`config.mk`:
```
export PLATFORM = asap7
export DESIGN_NAME = rvfi_bus_observer
export DESIGN_NICKNAME = d
export VERILOG_FILES = /design/src/rtl/rvfi_bus_observer.sv
export SDC_FILE = /design/constraint.sdc
export NUM_CORES = 1
export LEC_CHECK = 0
export BUFFER_PORTS_ARGS = -buffer_cell BUFx4_ASAP7_75t_R
export CAP_MARGIN = 20
export CELL_PAD_IN_SITES_DETAIL_PLACEMENT = 1
export CELL_PAD_IN_SITES_GLOBAL_PLACEMENT = 2
export CORE_MARGIN = 1
export CORE_UTILIZATION = 40
export CORNER = BC
export CTS_CLUSTER_DIAMETER = 25
export CTS_CLUSTER_SIZE = 10
export DETAILED_ROUTE_END_ITERATION = 7
export PLACE_DENSITY_LB_ADDON = 0.1
export SYNTH_ARGS = -nofsm -noshare
export SYNTH_HDL_FRONTEND = slang
export SYNTH_SLANG_ARGS = --single-unit
```
`constraint.sdc`:
```
# times in ps, capacitances in fF
create_clock -name clk_i -period 300 [get_ports clk_i]
set_input_delay 60 -clock clk_i [delete_from_list [all_inputs] [get_ports clk_i]]
set_output_delay 60 -clock clk_i [all_outputs]
set_load 1 [all_outputs]
```
`src/rtl/rvfi_bus_observer.sv`:
```
// Passive observer for one split request/response memory port. It pairs each accepted request
// with its in-order response and emits one registered RVFI bus-channel record per transfer.
module rvfi_bus_observer #(
  parameter int unsigned XLEN   = 32,
  parameter int unsigned BUSLEN = 32,
  parameter int unsigned DEPTH  = 4,
  parameter bit          INSN   = 1'b0
) (
  input  logic                       clk_i,
  input  logic                       rst_ni,
  input  logic                       req_valid_i,
  input  logic                       req_ready_i,
  input  logic [XLEN-1:0]            req_addr_i,
  input  logic [BUSLEN/8-1:0]        req_rmask_i,
  input  logic [BUSLEN/8-1:0]        req_wmask_i,
  input  logic [BUSLEN-1:0]          req_wdata_i,
  input  logic                       rsp_valid_i,
  input  logic [BUSLEN-1:0]          rsp_rdata_i,
  input  logic                       rsp_err_i,
  output logic                       rvfi_bus_valid_o,
  output logic                       rvfi_bus_insn_o,
  output logic                       rvfi_bus_data_o,
  output logic                       rvfi_bus_fault_o,
  output logic [XLEN-1:0]            rvfi_bus_addr_o,
  output logic [BUSLEN/8-1:0]        rvfi_bus_rmask_o,
  output logic [BUSLEN-1:0]          rvfi_bus_rdata_o,
  output logic [BUSLEN/8-1:0]        rvfi_bus_wmask_o,
  output logic [BUSLEN-1:0]          rvfi_bus_wdata_o,
  output logic [$clog2(DEPTH+1)-1:0] pending_o,
  output logic                       proto_err_o
);

  localparam int unsigned NBytes = BUSLEN / 8;
  localparam int unsigned PtrW   = $clog2(DEPTH);
  localparam int unsigned CntW   = $clog2(DEPTH + 1);

  function automatic logic [BUSLEN-1:0] mask_bytes(input logic [BUSLEN-1:0] d,
                                                   input logic [NBytes-1:0] m);
    logic [BUSLEN-1:0] r;
    r = '0;
    for (int i = 0; i < int'(NBytes); i++) begin
      r[8*i +: 8] = m[i] ? d[8*i +: 8] : 8'h00;
    end
    return r;
  endfunction

  logic [XLEN-1:0]   addr_mem  [DEPTH];
  logic [NBytes-1:0] rmask_mem [DEPTH];
  logic [NBytes-1:0] wmask_mem [DEPTH];
  logic [BUSLEN-1:0] wdata_mem [DEPTH];

  logic [PtrW-1:0] wr_ptr_q, wr_ptr_d, rd_ptr_q, rd_ptr_d;
  logic [CntW-1:0] cnt_q, cnt_d;
  logic            err_q, err_d;
  logic            empty, full, req_fire, do_pop, do_push;

  assign empty    = (cnt_q == '0);
  assign full     = (cnt_q == CntW'(DEPTH));
  assign req_fire = req_valid_i && req_ready_i;
  assign do_pop   = rsp_valid_i && !empty;
  // A pop in the same cycle frees the slot, so a push while full is only legal alongside a pop.
  assign do_push  = req_fire && (!full || do_pop);

  always_comb begin
    wr_ptr_d = wr_ptr_q;
    rd_ptr_d = rd_ptr_q;
    cnt_d    = cnt_q;
    err_d    = err_q;
    if (do_push) wr_ptr_d = wr_ptr_q + PtrW'(1);
    if (do_pop)  rd_ptr_d = rd_ptr_q + PtrW'(1);
    if (do_push && !do_pop)      cnt_d = cnt_q + CntW'(1);
    else if (do_pop && !do_push) cnt_d = cnt_q - CntW'(1);
    if ((rsp_valid_i && empty) || (req_fire && !do_push)) err_d = 1'b1;
  end

  always_ff @(posedge clk_i or negedge rst_ni) begin
    if (!rst_ni) begin
      wr_ptr_q <= '0;
      rd_ptr_q <= '0;
      cnt_q    <= '0;
      err_q    <= 1'b0;
    end else begin
      wr_ptr_q <= wr_ptr_d;
      rd_ptr_q <= rd_ptr_d;
      cnt_q    <= cnt_d;
      err_q    <= err_d;
    end
  end

  always_ff @(posedge clk_i) begin
    if (do_push) begin
      addr_mem[wr_ptr_q]  <= req_addr_i;
      rmask_mem[wr_ptr_q] <= req_rmask_i;
      wmask_mem[wr_ptr_q] <= req_wmask_i;
      wdata_mem[wr_ptr_q] <= req_wdata_i;
    end
  end

  // Record fields hold between pulses; only valid drops back to 0.
  always_ff @(posedge clk_i or negedge rst_ni) begin
    if (!rst_ni) begin
      rvfi_bus_valid_o <= 1'b0;
      rvfi_bus_insn_o  <= 1'b0;
      rvfi_bus_data_o  <= 1'b0;
      rvfi_bus_fault_o <= 1'b0;
      rvfi_bus_addr_o  <= '0;
      rvfi_bus_rmask_o <= '0;
      rvfi_bus_rdata_o <= '0;
      rvfi_bus_wmask_o <= '0;
      rvfi_bus_wdata_o <= '0;
    end else begin
      rvfi_bus_valid_o <= do_pop;
      if (do_pop) begin
        rvfi_bus_insn_o  <= INSN;
        rvfi_bus_data_o  <= !INSN;
        rvfi_bus_fault_o <= rsp_err_i;
        rvfi_bus_addr_o  <= addr_mem[rd_ptr_q];
        rvfi_bus_rmask_o <= rmask_mem[rd_ptr_q];
        rvfi_bus_rdata_o <= mask_bytes(rsp_rdata_i, rmask_mem[rd_ptr_q]);
        rvfi_bus_wmask_o <= wmask_mem[rd_ptr_q];
        rvfi_bus_wdata_o <= mask_bytes(wdata_mem[rd_ptr_q], wmask_mem[rd_ptr_q]);
      end
    end
  end

  assign pending_o   = cnt_q;
  assign proto_err_o = err_q;

endmodule

```
==> results of run 1 <==
[routing by layer]
metal,track usage,vias up
M6,0,0
M3,0.207,816
M7,0,-
M2,0.254,10900
M4,0.0247,183
M5,0.0223,2
M1,-,7113
[worst max-delay path by stage]
stage	end	slack (ps)	cells past startpoint
finish	rvfi_bus_addr_o[11]	44	5
global route	rvfi_bus_addr_o[11]	38	5
CTS	rvfi_bus_wmask_o[2]	59	4
detailed placement	addr_mem[2][5]	58	6
global placement	addr_mem[2][5]	61	6
floorplan	addr_mem[0][0]	96	8
[registers in the layout (all words and copies together) (netlist names)]
register	count
rvfi_bus_addr_o	32
wmask_mem	16
rmask_mem	16
wdata_mem	128
pending_o	3
rvfi_bus_rmask_o	4
rvfi_bus_rdata_o	32
rd_ptr_q	2
addr_mem	128
wr_ptr_q	2
rvfi_bus_valid_o	1
rvfi_bus_wdata_o	32
rvfi_bus_fault_o	1
rvfi_bus_data_o	1
rvfi_bus_wmask_o	4
proto_err_o	1
[power groups by stage]
stage	Clock, uW	Sequential, uW	Combinational [uW]
4_1_cts	2420	4270	5260
2_1_floorplan	0	4250	4400
6_report	2390	4260	5230
5_1_grt	2490	4310	5490
3_5_place_dp	0	4310	5240
3_3_place_gp	0	4300	5190
[cells in the final DEF (no fill, tap or decap), drive strengths merged]
master / n
OA211: 142
TIEHI: 115
XNOR2: 6
AO21: 270
OR2: 37
OA21: 131
NOR2: 4
OAI21: 35
OA222: 1
AND2: 41
DFFHQN: 288
AOI21: 128
AO221: 1
AND3: 74
OR3: 126
BUF: 348
AO31: 32
NAND2: 119
TIELO: 1
DFFASRHQN: 115
AO211: 1
INV: 280
[cell families (layout without fill, tap and decap cells)]
group           Yosys count  in the layout  share of synthesized area
compound gates          741            741                      0.300
xor+xnor                  6              6                    0.00359
buf+inv                 456            628                     0.0977
flops                   403            403                      0.469
other cells               2            116                   0.000322
simple gates            401            401                      0.130
[worst max-delay path: stages (launching register included)]
cell and delay (ps):
DFFASRHQNx1 47, BUFx6f 28, BUFx6f 25, OA211x2 61
OR3x1 23, OA21x2 14
[final cells by class]
cell class | instances | share of cell area
Tie cell | 116 | 0.0161
Tap cell | 241 | 0.0223
Clock buffer | 76 | 0.0537
Inverter | 279 | 0.0389
Timing Repair Buffer | 272 | 0.0916
Multi-Input combinational cell | 1148 | 0.373
Clock inverter | 1 | 0.000369
Sequential cell | 403 | 0.404
[per-stage QoR]
stage	utilization	hold slack (ps)	cell area [sq um]
after floorplan	-	35.9	277
after global placement	0.443	37.3	299
after detailed placement	0.443	37.5	299
after CTS	0.468	2.07	316
after global routing	0.468	3.62	316
final	0.468	7.82	316
==> reports/results.tsv, run 1 <==
metric	value	unit
synth_cell_types	29	
synth_area_per_cell	0.135	sq um
dr.pass1.iters	4	
portBuffers	220	
grt_max_degree	140	
whs_endpoint	wdata_mem[1][12]	
syn_inst	2009	
cts_made_buffers	46	
seq_area	128	sq um
die_w	28.1	um
fin_cells	2536	
preCtsSetupSlack	57.6	ps
rows	96	
end_kind	flip-flop	
worst_slack	43.5	ps
critical_path_class	flip-flop to flip-flop	
drc	0	
clk_latency	73	ps
grt_first_pass_wirelength	10500	um
via_count	19000	
wl_m2	2990	um
setup.worst_path.start	rd_ptr_q[1]	
r2r-start	rd_ptr_q[1]	
power_frac_comb	0.440	
post-cts-setup-buffers	0	
p_clk_frac	0.201	
p_int	7870	uW
netlist_area	272	sq um
synth_most_common_cell	DFFHQNx1	
slew_viol_final	0	
grt.overflow.total	0	
p_sw_frac	0.337	
viasPerCell	7.51	
finalHoldViolCount	0	
hold_depth	2	
num-fill-cells	4258	
cp-start-kind	flip-flop	
p_seq_frac	0.358	
worstPathArrival	320	ps
drtIter0Drc	453	
drive_gt1_frac	0.351	
die_h	28.1	um
core	675	sq um
p_switching	4010	uW
relSlewSlack	0.392	
floorplan.initialDensity	0.403	
cts.clk_slew.worst_paths	10	ps
root_buffer	BUFx8	
ys.flop_type	DFFHQNx1	
multiInputGateArea	118	sq um
fmax	3.90	GHz
synth_common_cells	DFFHQNx1, INVx1, AO21x1, OA211x2, BUFx2	
wire_per_inst	2.73	um
maxCapViolCount	0	
worstMarginPinSlew	195	ps
fin_setup_tns	0	ps
yosysWarningCount	1	
clock-sinks	403	
hp-start	req_wdata_i[12]	
ys_ff_latch	403	
rsz0062_at_grt	no	
setup_viol	0	
status	finished clean	
diodes	0	
holdBufCountCts	1	
seq_area_frac_synth	0.469	
peakVddDrop	8110	uV
crit_fanout	53	
finalWirelength	6930	um
final_antenna_net_count	0	
place.detailed.instances	2458	
yosysTopAreaCellShare	0.309	
dieArea	788	sq um
synth-async-reset-ratio	0.285	
r2r_cells	5	
p_total	11900	uW
worstPathRequired	364	ps
place_congestion	0.531	
cts_buffer_depth	3	
synth_area_leader_cell	DFFHQNx1	
dp_hpwl	4320	um
grt_pass1_vias	18200	
timing.rr.end	rvfi_bus_addr_o[11]	
cts_resized	0	
m4_length	463	um
hold_path.class	input pin to flip-flop	
yosys-top-cells-area	DFFHQNx1, DFFASRHQNx1, AO21x1, OA211x2, AOI21x1	
area_delta_synth_final	16.1	%
fin_crit_sh	0.855	
leakage	0.177	uW
io_pins	222	
cts_tree	built	
htreeDepth	2	
fin_nets	2376	
finClkSkew	7.30	ps
p_per_area	37600	nW/um^2
grt_use_total	0.104	
dr_wl_m3	3270	um
fin_crit	256	ps
rrSetupSlack	44	ps
Power figures use the tool's default switching activity.
==> run 2: changes to the inputs <==
==> constraint.sdc (replaced) <==
# times in ps, capacitances in fF
create_clock -name clk_i -period 300 [get_ports clk_i]
set_input_delay 30 -clock clk_i [delete_from_list [all_inputs] [get_ports clk_i]]
set_output_delay 30 -clock clk_i [all_outputs]
set_load 1 [all_outputs]
==> run 2 against run 1 <==
Against the previous run:
- critical path depth unchanged
- worst hold slack got worse by 4.5 ps
- count of clock-buffer cells in the layout increased by 1
- sequential power about the same
- non-clock buffer count increased by 209
- fmax increased by 0.74%
==> reports/results.tsv, run 2 (synthesis gave the netlist of run 1 again) <==
metric	value	unit
reg.largest.list	addr_mem (128), wdata_mem (128)	
area_delta_synth_final	21.3	%
dieArea	788	sq um
clock-sinks	403	
fmax	3.93	GHz
crit_fanout	36	
r2r_cells	5	
critical_path_class	flip-flop to flip-flop	
final_util	0.489	
final_common_cell	DFFHQNx1	
setup_viol	0	
p_per_area	36100	nW/um^2
status	finished clean	
rows	96	
drive_gt1_frac	0.405	
grt_max_degree	74	
cp_cell_sequence	OR2x2 -> OA211x2 -> BUFx3 -> AND3x1 -> AO21x1	
holdBufCountCts	214	
place_congestion	0.538	
leakage	0.184	uW
die_w	28.1	um
cts_buffer_depth	3	
io_pins	222	
via_count	20100	
dr.pass1.iters	4	
rrSetupSlack	45	ps
worst-path-buf-inv	1	
final_cell_mix	DFFHQNx1, INVx1, BUFx2	
timing.rr.end	addr_mem[2][6]	
grt_pass1_vias	19000	
wire_per_inst	2.61	um
cp-start-kind	flip-flop	
root_buffer	BUFx8	
finalHoldViolCount	0	
core	675	sq um
cts_made_buffers	46	
maxCapViolCount	0	
hold_path.class	input pin to async pin	
htreeDepth	2	
end_kind	flip-flop	
cts_resized	0	
portBuffers	220	
diodes	0	
cts_tree	built	
slew_viol_final	0	
dp_hpwl	4220	um
relSlewSlack	0.299	
finClkSkew	7.34	ps
fin_crit	255	ps
setup.worst_path.start	pending_o[2]	
fin_nets	2585	
drc	0	
fin_crit_sh	0.849	
peakVddDrop	9660	uV
worstPathRequired	364	ps
worstPathArrival	318	ps
worstMarginPinSlew	224	ps
final_antenna_net_count	0	
post-cts-setup-buffers	0	
floorplan.initialDensity	0.403	
cts.clk_slew.worst_paths	9	ps
drtIter0Drc	449	
crit_slowest_cell	DFFASRHQNx1	
grt.overflow.total	0	
grt_first_pass_wirelength	10900	um
die_h	28.1	um
grt_use_total	0.108	
viasPerCell	7.30	
r2r-start	pending_o[2]	
finalWirelength	7170	um
fin_setup_tns	0	ps
max_stage_delay	61	ps
clk_latency	73	ps
crit_family	flip-flops	
rsz0062_at_grt	no	
## run 2: cell types whose count changed in the layout (fill, tap and decap cells not counted)
cell	change
BUFx16f	-2
INVx8	+1
BUFx3	-6
BUFx24	-2
BUFx2	+220
## run 2: area by class of cell
type                    instances  area, sq um
clock buffers                  77         16.5
clock inverters                 2        0.262
fillers                      4412          345
inverters                     279         12.3
multi-input cells            1148          118
flip-flops and latches        403          128
well taps                     241         7.03
tie cells                     116         5.07
repair buffers                481         43.3
## run 2: worst max-delay path by stage
stage / endpoint / slack [ps] / cells after the start
2_1_floorplan: rvfi_bus_wdata_o[10] / 112 / 6
3_3_place_gp: addr_mem[0][5] / 57 / 5
3_5_place_dp: addr_mem[0][4] / 53 / 5
4_1_cts: addr_mem[0][27] / 48 / 6
5_1_grt: wdata_mem[2][24] / 39 / 5
6_report: addr_mem[2][6] / 45 / 5
## run 2: per-stage QoR
stage | power, uW | setup slack [ps] | area (sq um) | instances | hold slack (ps)
global placement | 9450 | 57.1 | 297 | 2450 | 37.4
CTS | 12000 | 48.2 | 330 | 2743 | 0.0541
global route | 12300 | 39.5 | 330 | 2747 | 0.318
finish | 11900 | 45.4 | 330 | 2747 | 3.31
detailed placement | 9510 | 53.0 | 297 | 2450 | 36.1
floorplan | 8650 | 112 | 277 | 2123 | 13.1
## run 2: layer usage
metal / routed length [um] / GRT usage / share of wire / up-vias
M1: - / - / - / 7533
M2: 3100 / 0.269 / 0.43 / 11500
M3: 3400 / 0.216 / 0.47 / 898
M4: 493 / 0.0237 / 0.069 / 174
M5: 175 / 0.0188 / 0.024 / 2
M6: 0 / 0 / 0 / 0
M7: 0 / 0 / 0 / -
## run 2: worst min-delay path, cell delays in order
cell and delay, ps:
BUFx2 10, BUFx2 11, BUFx4 20, BUFx6f 21
## run 2: power by group
part | internal [uW] | switching (uW)
Clock | 1480 | 871
Combinational | 2690 | 2610
Sequential | 3710 | 546
Total | 7880 | 4030
==> run 3: changes to the inputs <==
==> constraint.sdc (replaced) <==
# times in ps, capacitances in fF
create_clock -name clk_i -period 240 [get_ports clk_i]
set_input_delay 24 -clock clk_i [delete_from_list [all_inputs] [get_ports clk_i]]
set_output_delay 24 -clock clk_i [all_outputs]
set_load 1 [all_outputs]
==> run 3 against run 2 <==
Against the previous run:
- the run now ends with setup timing unresolved
- critical path depth is 1 higher
- combinational power is 34% higher
- setup slack worse by 52 ps
- count of clock-buffer cells in the layout is 1 higher
- first-iteration DRC count is 28% lower
- global-route usage is 0.13 points higher
- largest power group unchanged
==> reports/results.tsv, run 3 (synthesis gave the netlist of run 1 again) <==
metric	value	unit
status	finished, violations left	
failed_checks	setup timing	
dp_hpwl	4330	um
r2r-start	rd_ptr_q[0]	
cp_cell_sequence	BUFx6f -> BUFx6f -> NAND2x1 -> OA211x2 -> AO21x1 -> AO31x2	
worstMarginPinSlew	205	ps
cts_tree	built	
peakVddDrop	14700	uV
drc	0	
diodes	0	
p_total	15400	uW
grt.overflow.total	0	
crit_family	buffers and inverters	
grt_pass1_vias	19900	
end_kind	flip-flop	
area_delta_synth_final	26.8	%
setup_viol	5	
p_per_area	44600	nW/um^2
cts_made_buffers	46	
root_buffer	BUFx8	
hold_path.class	input pin to flip-flop	
max_stage_delay	52	ps
cts.clk_slew.worst_paths	9	ps
final_util	0.511	
crit_top_cell	BUFx6f	
maxCapViolCount	0	
finClkSkew	8.43	ps
fin_area	345	sq um
place_congestion	0.536	
rows	96	
rsz0062_at_grt	no	
relSlewSlack	0.361	
critical_path_class	flip-flop to flip-flop	
io_pins	222	
die_h	28.1	um
dr.pass1.iters	4	
fin_setup_tns	-26.8	ps
grt_use_total	0.109	
num-fill-cells	4547	
final_common_cell	BUFx2	
htreeDepth	2	
worstPathRequired	294	ps
die_w	28.1	um
drtIter0Drc	323	
reg.largest.list	addr_mem (128), wdata_mem (128)	
grt_first_pass_wirelength	11100	um
finalHoldViolCount	0	
final_antenna_net_count	0	
finalWirelength	7350	um
crit_slowest_cell	DFFASRHQNx1	
multiInputGateArea	119	sq um
clock-sinks	403	
wire_per_inst	2.53	um
final_cell_mix	BUFx2, DFFHQNx1, INVx1	
setup.worst_path.start	rd_ptr_q[0]	
place_area	301	sq um
fin_nets	2737	
dieArea	788	sq um
slew_viol_final	0	
viasPerCell	7.19	
leakage	0.196	uW
fmax	4.06	GHz
cp-start-kind	flip-flop	
fin_crit_sh	1.03	
floorplan.initialDensity	0.403	
worstPathArrival	300	ps
hp-start	req_wdata_i[2]	
fin_crit	246	ps
portBuffers	220	
clk_latency	74	ps
via_count	20800	
cts_buffer_depth	3	
seq_area	128	sq um
grt_max_degree	79	
crit_fanout	45	
worst-path-buf-inv	2	
drive_gt1_frac	0.441	
core	675	sq um
worst_slack	-6.38	ps
-- run 3: cell types whose count changed in the layout (fill, tap and decap cells not counted), sizes merged --
cell  previous run  this run
BUF            558       711
-- run 3: metrics by stage --
stage,setup slack [ps],hold WS [ps],std cells
after floorplan,51.9,7.10,2123
after global placement,21.3,37.4,2473
after detailed placement,20.7,37.4,2473
after CTS,11.1,0.0161,2892
after global routing,1.07,0.268,2900
final,-6.38,4.25,2900
-- run 3: power by group --
part	total, uW	switching (uW)	internal, uW
logic	7090	3390	3700
clock network	2950	1090	1860
registers	5320	680	4640
total	15400	5160	10200
-- run 3: final timing paths --
check,to,cells past startpoint,slack (ps)
worst min register to register,rvfi_bus_data_o,1,38
worst max register to register,rvfi_bus_wdata_o[5],6,-6
worst max-delay path,rvfi_bus_wdata_o[5],6,-6
worst min-delay path,wdata_mem[1][2],4,4
min in group asynchronous,rvfi_bus_addr_o[18],5,9
max in group asynchronous,rvfi_bus_wdata_o[23],5,150
-- run 3: layout make-up --
class,count,area share
Timing Repair Buffer,633,0.166
Sequential cell,403,0.370
Tie cell,116,0.0147
Clock inverter,2,0.000761
Inverter,279,0.0356
Multi-Input combinational cell,1148,0.344
Clock buffer,78,0.0482
Tap cell,241,0.0204
-- run 3: repair_timing --
| item | CTS | global route |
|---|---|---|
| setup buffers | 0 | 5 |
| setup endpoints to repair | 0 | 33 |
| hold endpoints to repair | 367 | 2 |
| resized for setup | 0 | 18 |
| hold buffers | 339 | 2 |
-- run 3: worst min-delay path, cell delays in order --
cell and delay (ps):
BUFx2 12, BUFx4 18, BUFx2 16, AO21x1 15
-- run 3: per-layer routing --
layer / part of all wire / vias up / wire (um) / GRT usage
M1: - / 7839 / - / -
M2: 0.42 / 11900 / 3100 / 0.268
M4: 0.071 / 182 / 524 / 0.0223
M5: 0.023 / 2 / 170 / 0.0189
M3: 0.48 / 935 / 3550 / 0.224
M7: 0 / - / 0 / 0
M6: 0 / 0 / 0 / 0
